## config.mk

```make
export PLATFORM = ihp-sg13g2
export DESIGN_NAME = mpmc11_wdf_sequencer
export DESIGN_NICKNAME = d
export VERILOG_FILES = /design/src/rtl/mpmc11_pkg.sv /design/src/rtl/mpmc11_wdf_sequencer.sv
export SDC_FILE = /design/constraint.sdc
export NUM_CORES = 1
export LEC_CHECK = 0
export BUFFER_PORTS_ARGS = -buffer_cell sg13g2_buf_2
export CAP_MARGIN = 20
export CORE_MARGIN = 20
export CORE_UTILIZATION = 55
export DETAILED_ROUTE_END_ITERATION = 6
export PLACE_DENSITY = 0.86
export REMOVE_ABC_BUFFERS = 1
export SLEW_MARGIN = 0
export SYNTH_ARGS = -nofsm -noshare
export SYNTH_HDL_FRONTEND = slang
export SYNTH_SLANG_ARGS = --single-unit
```

## constraint.sdc

```tcl
create_clock -name clk -period 1.6 [get_ports clk]
set_input_delay 0.32 -clock clk [delete_from_list [all_inputs] [get_ports clk]]
set_output_delay 0.32 -clock clk [all_outputs]
set_load 0.02 [all_outputs]
```

## src/rtl/mpmc11_pkg.sv

```systemverilog
// Shared types and constants for the mpmc11 memory-controller datapath.
// Holds the write-data-FIFO sequencer state encoding and strip index width.
package mpmc11_pkg;

  localparam int MPMC11_STRIP_BITS = 6;

  typedef enum logic [1:0] {
    IDLE = 2'd0,
    XFER = 2'd1,
    DONE = 2'd2
  } mpmc11_wdf_seq_state_t;

endpackage : mpmc11_pkg

```

## src/rtl/mpmc11_wdf_sequencer.sv

```systemverilog
// Streams one multi-strip write burst from the line buffer into the MIG write-data
// FIFO, honouring app_wdf_rdy back-pressure and flagging the final strip with app_wdf_end.
module mpmc11_wdf_sequencer
  import mpmc11_pkg::*;
#(
  parameter int DATA_WIDTH = 128
) (
  input  logic                          clk,
  input  logic                          rst,
  input  logic                          start,
  input  logic [MPMC11_STRIP_BITS-1:0]  num_strips,
  output logic [MPMC11_STRIP_BITS-1:0]  strip_idx,
  input  logic [DATA_WIDTH-1:0]         strip_dat,
  input  logic [DATA_WIDTH/8-1:0]       strip_sel,
  input  logic                          app_wdf_rdy,
  output logic                          app_wdf_wren,
  output logic                          app_wdf_end,
  output logic [DATA_WIDTH-1:0]         app_wdf_data,
  output logic [DATA_WIDTH/8-1:0]       app_wdf_mask,
  output logic [MPMC11_STRIP_BITS-1:0]  strip_cnt,
  output logic                          busy,
  output logic                          done
);

  mpmc11_wdf_seq_state_t state_q, state_d;

  logic [MPMC11_STRIP_BITS-1:0] last_q,      last_d;
  logic [MPMC11_STRIP_BITS-1:0] strip_idx_q, strip_idx_d;
  logic [MPMC11_STRIP_BITS-1:0] strip_cnt_q, strip_cnt_d;
  logic [DATA_WIDTH-1:0]        data_q,      data_d;
  logic [DATA_WIDTH/8-1:0]      mask_q,      mask_d;
  logic                         wren_q,      wren_d;
  logic                         end_q,       end_d;
  logic                         busy_q,      busy_d;
  logic                         done_q,      done_d;
  logic                         accept;

  assign accept = wren_q & app_wdf_rdy;

  always_comb begin
    state_d     = state_q;
    last_d      = last_q;
    strip_idx_d = strip_idx_q;
    strip_cnt_d = strip_cnt_q;
    data_d      = data_q;
    mask_d      = mask_q;
    wren_d      = wren_q;
    end_d       = end_q;
    done_d      = 1'b0;

    unique case (state_q)
      IDLE: begin
        strip_idx_d = '0;
        if (start) begin
          last_d      = num_strips;
          data_d      = strip_dat;
          mask_d      = ~strip_sel;
          strip_cnt_d = '0;
          wren_d      = 1'b1;
          end_d       = (num_strips == '0);
          strip_idx_d = MPMC11_STRIP_BITS'(1);
          state_d     = XFER;
        end
      end

      XFER: begin
        if (accept) begin
          if (end_q) begin
            wren_d  = 1'b0;
            end_d   = 1'b0;
            done_d  = 1'b1;
            state_d = DONE;
          end else begin
            // strip_idx wraps to 0 after strip 63 is loaded; that value is never consumed
            data_d      = strip_dat;
            mask_d      = ~strip_sel;
            strip_cnt_d = strip_idx_q;
            strip_idx_d = strip_idx_q + MPMC11_STRIP_BITS'(1);
            end_d       = (strip_idx_q == last_q);
          end
        end
      end

      DONE: begin
        strip_idx_d = '0;
        state_d     = IDLE;
      end

      default: begin
        state_d = IDLE;
        wren_d  = 1'b0;
        end_d   = 1'b0;
      end
    endcase

    busy_d = (state_d != IDLE);
  end

  always_ff @(posedge clk) begin
    if (rst) begin
      state_q     <= IDLE;
      last_q      <= '0;
      strip_idx_q <= '0;
      strip_cnt_q <= '0;
      data_q      <= '0;
      mask_q      <= '0;
      wren_q      <= 1'b0;
      end_q       <= 1'b0;
      busy_q      <= 1'b0;
      done_q      <= 1'b0;
    end else begin
      state_q     <= state_d;
      last_q      <= last_d;
      strip_idx_q <= strip_idx_d;
      strip_cnt_q <= strip_cnt_d;
      data_q      <= data_d;
      mask_q      <= mask_d;
      wren_q      <= wren_d;
      end_q       <= end_d;
      busy_q      <= busy_d;
      done_q      <= done_d;
    end
  end

  assign strip_idx    = strip_idx_q;
  assign strip_cnt    = strip_cnt_q;
  assign app_wdf_data = data_q;
  assign app_wdf_mask = mask_q;
  assign app_wdf_wren = wren_q;
  assign app_wdf_end  = end_q;
  assign busy         = busy_q;
  assign done         = done_q;

endmodule : mpmc11_wdf_sequencer

```

==> results of run 1 <==
-- critical path, delay by kind of cell (launching register included) --
family / cells / cell delay [ns]
DFF: 1 / 0.27
buffers and inverters: 3 / 0.49
and+or+nand+nor: 3 / 0.36
AOI/OAI and AO/OA: 1 / 0.10
-- synthesized netlist by cell type, types with 2 or more instances --
master,n,share of area (%)
o21ai_1,132,8.2
nand3_1,155,9.7
nand2_1,13,0.65
nor4_1,6,0.45
a221oi_1,2,0.20
dfrbpq_1,168,57
nand2_2,2,0.15
buf_2,28,1.7
buf_8,34,5.5
inv_1,6,0.22
a21o_1,17,1.5
nand4_1,6,0.45
nor2_2,2,0.15
nand2b_1,2,0.12
and2_1,4,0.25
nor3_1,3,0.19
xor2_1,9,0.90
buf_4,5,0.50
nor2_1,7,0.35
buf_1,24,1.2
a21oi_1,162,10
-- final cells by class --
cell class,count,share of cell area [%]
sequential,168,40.9
timing repair buffer,460,20.7
clock buffer,49,7.48
clock inverter,8,0.216
tie,168,6.06
multi-input combinational,526,24.4
inverter,7,0.216
-- logic make-up after synthesis --
group | count (synthesis)
AND/OR/NAND/NOR | 202
XOR/XNOR | 9
flip-flops | 168
other | 1
multiplexers | 1
AO/OA/AOI/OAI | 314
buffers and inverters | 99
-- sequential cells by signal, indices dropped and copies added, names as in the netlist --
register / flops
done: 1
app_wdf_data: 128
app_wdf_mask: 16
app_wdf_end: 1
strip_cnt: 6
app_wdf_wren: 1
last_q: 6
busy: 1
strip_idx: 6
state_q: 2
-- power breakdown --
part           internal, uW  switching [uW]
clock                  2980            1380
combinational           406             617
sequential             5980            88.6
-- through the flow --
stage	worst slack, ns	cells	util [%]
floorplan	-2.53	869	-
global placement	0.249	1329	72.1
detailed placement	0.197	1329	72.1
CTS	0.253	1386	78.1
global route	0.141	1386	78.1
finish	0.237	1386	78.1
-- routing by layer --
layer	global-route usage [%]	routed length [um]	vias up
Metal2	31.5	20100	3720
Metal3	18.7	17000	297
Metal1	-	-	4005
Metal4	0.0751	1480	2
Metal5	0	12	-
-- worst max-delay path by stage --
stage	startpoint	end	cells past startpoint
floorplan	app_wdf_rdy	strip_cnt[0]$_SDFFE_PP0P_	4
global placement	app_wdf_rdy	app_wdf_data[11]$_SDFFE_PP0P_	8
detailed placement	app_wdf_rdy	app_wdf_data[118]$_SDFFE_PP0P_	7
CTS	state_q[1]$_SDFF_PP0_	app_wdf_data[79]$_SDFFE_PP0P_	7
global route	app_wdf_end$_SDFFE_PP0P_	app_wdf_data[93]$_SDFFE_PP0P_	7
finish	state_q[1]$_SDFF_PP0_	app_wdf_data[93]$_SDFFE_PP0P_	7
==> results_dict.tcl, run 1 <==
set metrics [dict create \
    status "finished with violations" \
    violations "max-fanout violations" \
    firstDrtPassIters 5 \
    nets 1534 \
    timing.fmax_ghz 0.734 \
    min_delay_path_depth 3 \
    synth_area_mm2 0.0145 \
    die-area_mm2 0.0410 \
    cts_tree "built" \
    maxSlewViolCount 0 \
    antenna_found_initial 0 \
    worst_pin_slew_ns 0.206 \
    syn_inst 794 \
    drc 0 \
    period_share_pct 85.2 \
    cts_resized 0 \
    max-slew-margin-rel_pct 91.8 \
    rsz0062_at_grt "false" \
    synth_seq_cells 168 \
    path_class "reg -> reg" \
    multi_input_area_mm2 0.00491 \
    yosysSeqAreaShare_pct 56.6 \
    max-vdd-ir-drop_uv 9000 \
    synth-compound-area-share_pct 20.1 \
    grt_pass1_wl_um 57900 \
    drt-initial-drc-count 439 \
    maxCapViolCount 0 \
    grt-ovfl-total 0 \
    drive_gt1_share_pct 28.9 \
    timing.rr.start "state_q[1]$_SDFF_PP0_" \
    cp-end-kind "register" \
    area.sequential_mm2 0.00823 \
    grt_max_degree 17 \
    critPathRequiredTime_ns 1.83 \
    powerDensity_mw_per_mm2 569 \
    layout_commonest_cell "buf_2" \
    start_util_pct 56.5 \
    worstHoldStart "strip_dat[92]" \
    die_y_um 203 \
    drtAntennaViolNets 0 \
    synthXorXnorAreaFrac_pct 0.898 \
    yosys.area_share.simple_pct 12.7 \
    setup_viol 0 \
    crit_slowest_cell "dfrbpq_1" \
    drv_fanout 1 \
    critical_path_peak_fanout 8 \
    grt_pass1_vias 7969 \
    min_to "app_wdf_data[92]$_SDFFE_PP0P_" \
    reg2reg_depth 7 \
    h-tree-depth 5 \
    grt_usage_pct 12.2 \
    postCtsSetupRepairBufs 0 \
    clk_latency_ns 0.37 \
    hold_buffers 0 \
    synth_comb_area_leader "compound AO/OA/AOI/OAI gates" \
    cts_buffers 49 \
    cts_sinks 168 \
    dp_hpwl_um 30600 \
    clkTransAtPathRegs_ns 0.03 \
    core_mm2 0.0258 \
    r2r_slack_ns 0.24 \
    root_buffer "buf_8" \
    postRouteWirelength_um 38700 \
    finClkSkew_ns 0.0108 \
    slowest_delay_ns 0.27 \
    post-route-min-period_ns 1.36 \
    synth.area.mux_share_pct 0.125 \
    hp-class "in -> reg" \
    power_uw 11500 \
    port_buffers 313 \
    syn2layout_area_growth_pct 38.4 \
    wl_per_cell_um 27.9 \
    synthFlopType "dfrbpq_1" \
    antenna_cells 0 \
    core.rowCount 42 \
    worstReg2RegEnd "app_wdf_data[93]$_SDFFE_PP0P_" \
    viasPerCell 5.79 \
    globalplace.congestion 0.636 \
    well_tap_count 0 \
    pin_count 314 \
    whs_ns 0.131 \
    hold_viol 0 \
    stdcell_area_mm2 0.0201 \
    fillers 1002 \
    die_w_um 203 \
    crit_chain "nor2_2 -> nand3_1 -> buf_2 -> buf_1 -> buf_1 -> nand3_1 -> a21oi_1" \
    avgSynthCellArea_um2 18.3 \
    yosysUniqueCellTypes 28 \
    p_leak_uw 0.518 \
    cp.arrival_ns 1.60 \
    vias 8024 \
    final_cell_mix "buf_2, dfrbpq_1, tiehi" \
    yosysWarnings 1 \
    critPathLaunchType "register" \
    clock_path_buffers 3 \
    setup_tns_ns 0 \
    post_dp_cell_area_mm2 0.0186 \
]
No activity file was read; power rests on OpenSTA's default activity.
==> run 2: changes to the inputs <==
Settings changed: CORE_MARGIN 20 to default, CORE_UTILIZATION 55 to 46, PLACE_DENSITY 0.86 to 0.76.
Clock period 1.6 ns to 1.2 ns, I/O delays scaled along.
==> run 2 against run 1 <==
The run still ends with max-fanout violations unresolved. Combinational power up 40%. Hold slack worse by 0.081 ns. Core utilization down 11 points. Count of clock-buffer cells in the layout unchanged. First-iteration DRC count down 17%. Final area up 3.0%. Routed wire length down 2.9%. Fmax up 20%. Largest power group unchanged. Highest routed layer is now Metal4.
==> results_dict.tcl, run 2 (synthesis gave the netlist of run 1 again) <==
set metrics [dict create \
    hold_viol 0 \
    worstReg2RegEnd "app_wdf_data[101]$_SDFFE_PP0P_" \
    period_share_pct 94.9 \
    max-vdd-ir-drop_uv 11700 \
    drt-initial-drc-count 366 \
    grt-ovfl-total 0 \
    pin_count 314 \
    root_buffer "buf_8" \
    viasPerCell 5.55 \
    drv_fanout 1 \
    finClkSkew_ns 0.00627 \
    layout_commonest_cell "buf_2" \
    sw_frac_of_total_pct 18.1 \
    maxCapViolCount 0 \
    timing.rr.start "state_q[1]$_SDFF_PP0_" \
    crit_start "state_q[1]$_SDFF_PP0_" \
    p_int_uw 12600 \
    setup_viol 0 \
    cp_num_cells 7 \
    die_w_um 213 \
    min_delay_path_depth 3 \
    drc 0 \
    max-slew-margin-rel_pct 90.3 \
    core.rowCount 46 \
    antenna_found_initial 0 \
    post_dp_cell_area_mm2 0.0191 \
    r2r_slack_ns 0.06 \
    reg2reg_depth 7 \
    die_y_um 213 \
    whs_ns 0.0503 \
    p_seq_share_pct 52.8 \
    grt_pass1_vias 8054 \
    pwr-share-clk_pct 37.9 \
    timing.fmax_ghz 0.878 \
    final_cell_mix "buf_2, tiehi, dfrbpq_1" \
    h-tree-depth 5 \
    critPathLaunchType "register" \
    crit_family "buffers and inverters" \
    port_buffers 313 \
    path_class "reg -> reg" \
    cp.arrival_ns 1.38 \
    drtAntennaViolNets 0 \
    maxSlewViolCount 0 \
    hp-class "in -> reg" \
    globalplace.congestion 0.592 \
    min_to "last_q[0]$_SDFFE_PP0P_" \
    largest_register_ff_count 128 \
    grt_max_degree 17 \
    syn2layout_area_growth_pct 42.5 \
    cts_buffers 49 \
    slowest_delay_ns 0.23 \
    pwr-share-comb_pct 9.3 \
    fin_ws_ns 0.0614 \
    cp-end-kind "register" \
    setup_tns_ns 0 \
    crit_slowest_cell "dfrbpq_2" \
    grt_usage_pct 10.7 \
    dp_hpwl_um 30300 \
    critPathRequiredTime_ns 1.44 \
    violations "max-fanout violations" \
    critical_path_peak_fanout 8 \
    place_ws_ns -0.0122 \
    clk_latency_ns 0.37 \
    power_uw 15300 \
    clkTransAtPathRegs_ns 0.03 \
    start_util_pct 47.2 \
    well_tap_count 0 \
    cts_tree "built" \
    powerDensity_mw_per_mm2 740 \
    worstHoldStart "num_strips[0]" \
    status "finished with violations" \
    grt_pass1_wl_um 56200 \
    firstDrtPassIters 4 \
    drive_gt1_share_pct 32.5 \
    die-area_mm2 0.0453 \
    worst-path-buf-inv 3 \
    cts_sinks 168 \
    nets 1562 \
    vias 7843 \
    core_mm2 0.0308 \
    p_leak_uw 0.783 \
    wl_per_cell_um 26.6 \
    switchingPower_uw 2780 \
    clock_path_buffers 3 \
    postRouteWirelength_um 37600 \
    post-route-min-period_ns 1.14 \
    crit_chain "nor2_2 -> and2_2 -> buf_8 -> buf_4 -> buf_1 -> o21ai_1 -> a21oi_1" \
    antenna_cells 0 \
    worst_pin_slew_ns 0.242 \
    stdcell_area_mm2 0.0207 \
]
==> run 2: changes by cell type in the layout (fill, tap and decap cells not counted), sizes merged <==
cell / delta
buf: +28
==> run 2: stage by stage <==
step / utilization, % / instances
2_1_floorplan: - / 869
3_3_place_gp: 62.1 / 1355
3_5_place_dp: 62.1 / 1356
4_1_cts: 67.1 / 1413
5_1_grt: 67.3 / 1414
6_report: 67.3 / 1414
==> run 2: what timing repair did <==
item / 4_1_cts / 5_1_grt
resized for setup: 1 / 9
setup endpoints to repair: 5 / 71
setup buffers: 0 / 1
hold buffers: 0 / 0
pin swaps: 0 / 2
==> run 2: area by class of cell <==
class / count / area, um2
Sequential cell: 168 / 8240
Inverter: 7 / 43.5
Clock inverter: 8 / 43.5
Clock buffer: 49 / 1500
Timing Repair Buffer: 488 / 4760
Fill cell: 1489 / 10100
Tie cell: 168 / 1220
Multi-Input combinational cell: 526 / 4920
==> run 2: per-layer routing <==
metal	wire (um)	global-route usage (%)
Metal4	1180	0.146
Metal3	16200	16.4
Metal2	20200	27.5
Metal5	0	0
==> run 2: worst max-delay path by stage <==
stage | to | slack, ns
2_1_floorplan | strip_cnt[0]$_SDFFE_PP0P_ | -2.90
3_3_place_gp | app_wdf_data[49]$_SDFFE_PP0P_ | 0.02
3_5_place_dp | app_wdf_data[6]$_SDFFE_PP0P_ | -0.01
4_1_cts | app_wdf_data[101]$_SDFFE_PP0P_ | 0.04
5_1_grt | app_wdf_data[93]$_SDFFE_PP0P_ | -0.003
6_report | app_wdf_data[101]$_SDFFE_PP0P_ | 0.06
==> run 2: tightest hold or removal path, cell delays in order <==
cell     delay (ns)
buf_2          0.06
nand2_1        0.03
a21oi_1        0.05
==> run 2: power groups by stage <==
stage / clock, uW / sequential (uW) / combinational, uW
global placement: 0 / 8140 / 1390
finish: 5810 / 8090 / 1430
floorplan: 0 / 8290 / 453
global route: 6120 / 8110 / 1550
detailed placement: 0 / 8150 / 1410
CTS: 5880 / 8090 / 1410
==> run 3: changes to the inputs <==
Settings changed: CORE_UTILIZATION 46 to 30, PLACE_DENSITY 0.76 to 0.52, TNS_END_PERCENT from default to 5.
==> run 3 against run 2 <==
The run still ends with max-fanout violations unresolved. Sequential power is essentially flat. Cell count stayed put. Flip-flop and latch count unchanged. Total power up 1.1%. Highest routed layer unchanged. Final area grew 2.3%.
==> results_dict.tcl, run 3 (synthesis gave the netlist of run 1 again) <==
set metrics [dict create \
    status "finished with violations" \
    violations "max-fanout violations" \
    drc 0 \
    worst_pin_slew_ns 0.224 \
    powerDensity_mw_per_mm2 732 \
    h-tree-depth 5 \
    root_buffer "buf_8" \
    core.rowCount 57 \
    grt_pass1_wl_um 59800 \
    largest_register_ff_count 128 \
    viasPerCell 5.41 \
    hold_viol 0 \
    crit_chain "nor2_2 -> nand3_1 -> buf_4 -> buf_4 -> buf_8 -> buf_2 -> a21o_1 -> a21oi_1" \
    worstHoldStart "strip_dat[114]" \
    pin_count 314 \
    fillers 2928 \
    grt_max_degree 17 \
    clock_path_buffers 3 \
    crit_slowest_cell "dfrbpq_2" \
    critPathRequiredTime_ns 1.45 \
    cts_sinks 168 \
    final_cell_mix "buf_2, tiehi, dfrbpq_1" \
    drive_gt1_share_pct 33.6 \
    start_util_pct 30.7 \
    vias 7653 \
    cts_tree "built" \
    antenna_found_initial 0 \
    r2r_slack_ns 0.09 \
    wl_metal2_um 21000 \
    critical_path_peak_fanout 8 \
    core_mm2 0.0474 \
    nets 1562 \
    antenna_cells 0 \
    p_leak_uw 1.77 \
    port_buffers 313 \
    whs_ns 0.0497 \
    drt-initial-drc-count 335 \
    timing.fmax_ghz 0.903 \
    postRouteWirelength_um 40200 \
    well_tap_count 0 \
    max-vdd-ir-drop_uv 20800 \
    min_delay_path_depth 3 \
    wl_metal4_um 544 \
    grt-ovfl-total 0 \
    die-area_mm2 0.0651 \
    min_to "app_wdf_data[114]$_SDFFE_PP0P_" \
    post_dp_cell_area_mm2 0.0195 \
    cp-end-kind "register" \
    maxCapViolCount 0 \
    path_class "reg -> reg" \
    drtAntennaViolNets 0 \
    layout_commonest_cell "buf_2" \
    firstDrtPassIters 4 \
    die_y_um 255 \
    worstReg2RegEnd "app_wdf_mask[13]$_SDFFE_PP0P_" \
    hp-class "in -> reg" \
    slowest_delay_ns 0.21 \
    timing.rr.start "app_wdf_end$_SDFFE_PP0P_" \
    drv_fanout 1 \
    stdcell_area_mm2 0.0212 \
    critPathLaunchType "register" \
    reg2reg_depth 8 \
    grt_usage_pct 8.01 \
    post-route-min-period_ns 1.11 \
    wl_per_cell_um 28.4 \
    grt_pass1_vias 8207 \
    hold_buffers 0 \
    syn2layout_area_growth_pct 45.7 \
    path_common_cell "buf_4" \
    maxSlewViolCount 0 \
    finClkSkew_ns 0.0115 \
    clk_latency_ns 0.37 \
    setup_viol 0 \
    crit_start "app_wdf_end$_SDFFE_PP0P_" \
    rsz0062_at_grt "false" \
    max-slew-margin-rel_pct 91.1 \
    dp_hpwl_um 32300 \
    globalplace.congestion 0.574 \
    period_share_pct 92.3 \
    dr_wl_metal3_um 18600 \
    die_w_um 255 \
    cts_buffers 49 \
    cp.arrival_ns 1.35 \
    clkTransAtPathRegs_ns 0.03 \
    worst-path-buf-inv 4 \
    crit_family "buffers and inverters" \
]
==> run 3: cell types whose count changed in the layout (fill, tap and decap cells not counted) <==
| cell | previous run | this run |
|---|---|---|
| buf_8 | 57 | 88 |
| buf_1 | 87 | 73 |
| buf_2 | 351 | 343 |
| nor4_1 | 6 | 5 |
| buf_4 | 26 | 16 |
| nor4_2 | 1 | 2 |
| buf_16 | 16 | 17 |
==> run 3: how the worst max path moves through the flow <==
| stage | to | slack [ns] | depth (start not counted) |
|---|---|---|---|
| after floorplan | strip_cnt[0]$_SDFFE_PP0P_ | -2.90 | 4 |
| after global placement | strip_cnt[3]$_SDFFE_PP0P_ | -0.17 | 8 |
| after detailed placement | app_wdf_mask[13]$_SDFFE_PP0P_ | -0.18 | 8 |
| after CTS | app_wdf_data[49]$_SDFFE_PP0P_ | 0.003 | 8 |
| after global routing | app_wdf_data[16]$_SDFFE_PP0P_ | 0.0002 | 8 |
| final | app_wdf_mask[13]$_SDFFE_PP0P_ | 0.09 | 8 |
==> run 3: final cells by class <==
type                       instances  area [um2]  area share (%)
clock inverter                     8        43.5           0.206
multi-input combinational        526        4930            23.2
inverter                           7        43.5           0.206
timing repair buffer             488        5220            24.6
clock buffer                      49        1500            7.10
sequential                       168        8240            38.9
tie                              168        1220            5.75
==> run 3: what timing repair did <==
| item | CTS | global route |
|---|---|---|
| setup buffers | 2 | 2 |
| setup endpoints to repair | 117 | 123 |
| gates resized for setup | 1 | 15 |
| pin swaps | 1 | 6 |
==> run 3: worst reg2reg max path: cells and delay by family (launching register included) <==
| family | cells | stage delay, ns |
|---|---|---|
| buffers and inverters | 4 | 0.38 |
| flip-flops | 1 | 0.21 |
| AO/OA/AOI/OAI | 2 | 0.18 |
| AND/OR/NAND/NOR | 2 | 0.19 |
==> run 3: metal layers <==
metal,vias up,GRT usage (%),share of wire [%]
Metal3,94,13.4,46
Metal2,3501,19.1,52
Metal5,-,0,0
Metal4,0,0.0597,1.4
Metal1,4058,-,-
==> run 3: power breakdown <==
group | total [uW] | switching [uW] | internal [uW]
combinational | 1510 | 833 | 678
clock | 5900 | 1930 | 3970
sequential | 8090 | 115 | 7970
total | 15500 | 2880 | 12600
==> run 3: through the flow <==
stage          total power, uW  instances  utilization [%]  TNS [ns]  worst slack (ns)
2_1_floorplan             8750        869                -   -408.57             -2.90
3_3_place_gp              9650       1353             41.2    -16.02            -0.166
3_5_place_dp              9650       1353             41.2    -17.59            -0.183
4_1_cts                  15600       1412             44.5         0           0.00273
5_1_grt                  16100       1414             44.7         0          0.000220
6_report                 15500       1414             44.7         0            0.0930
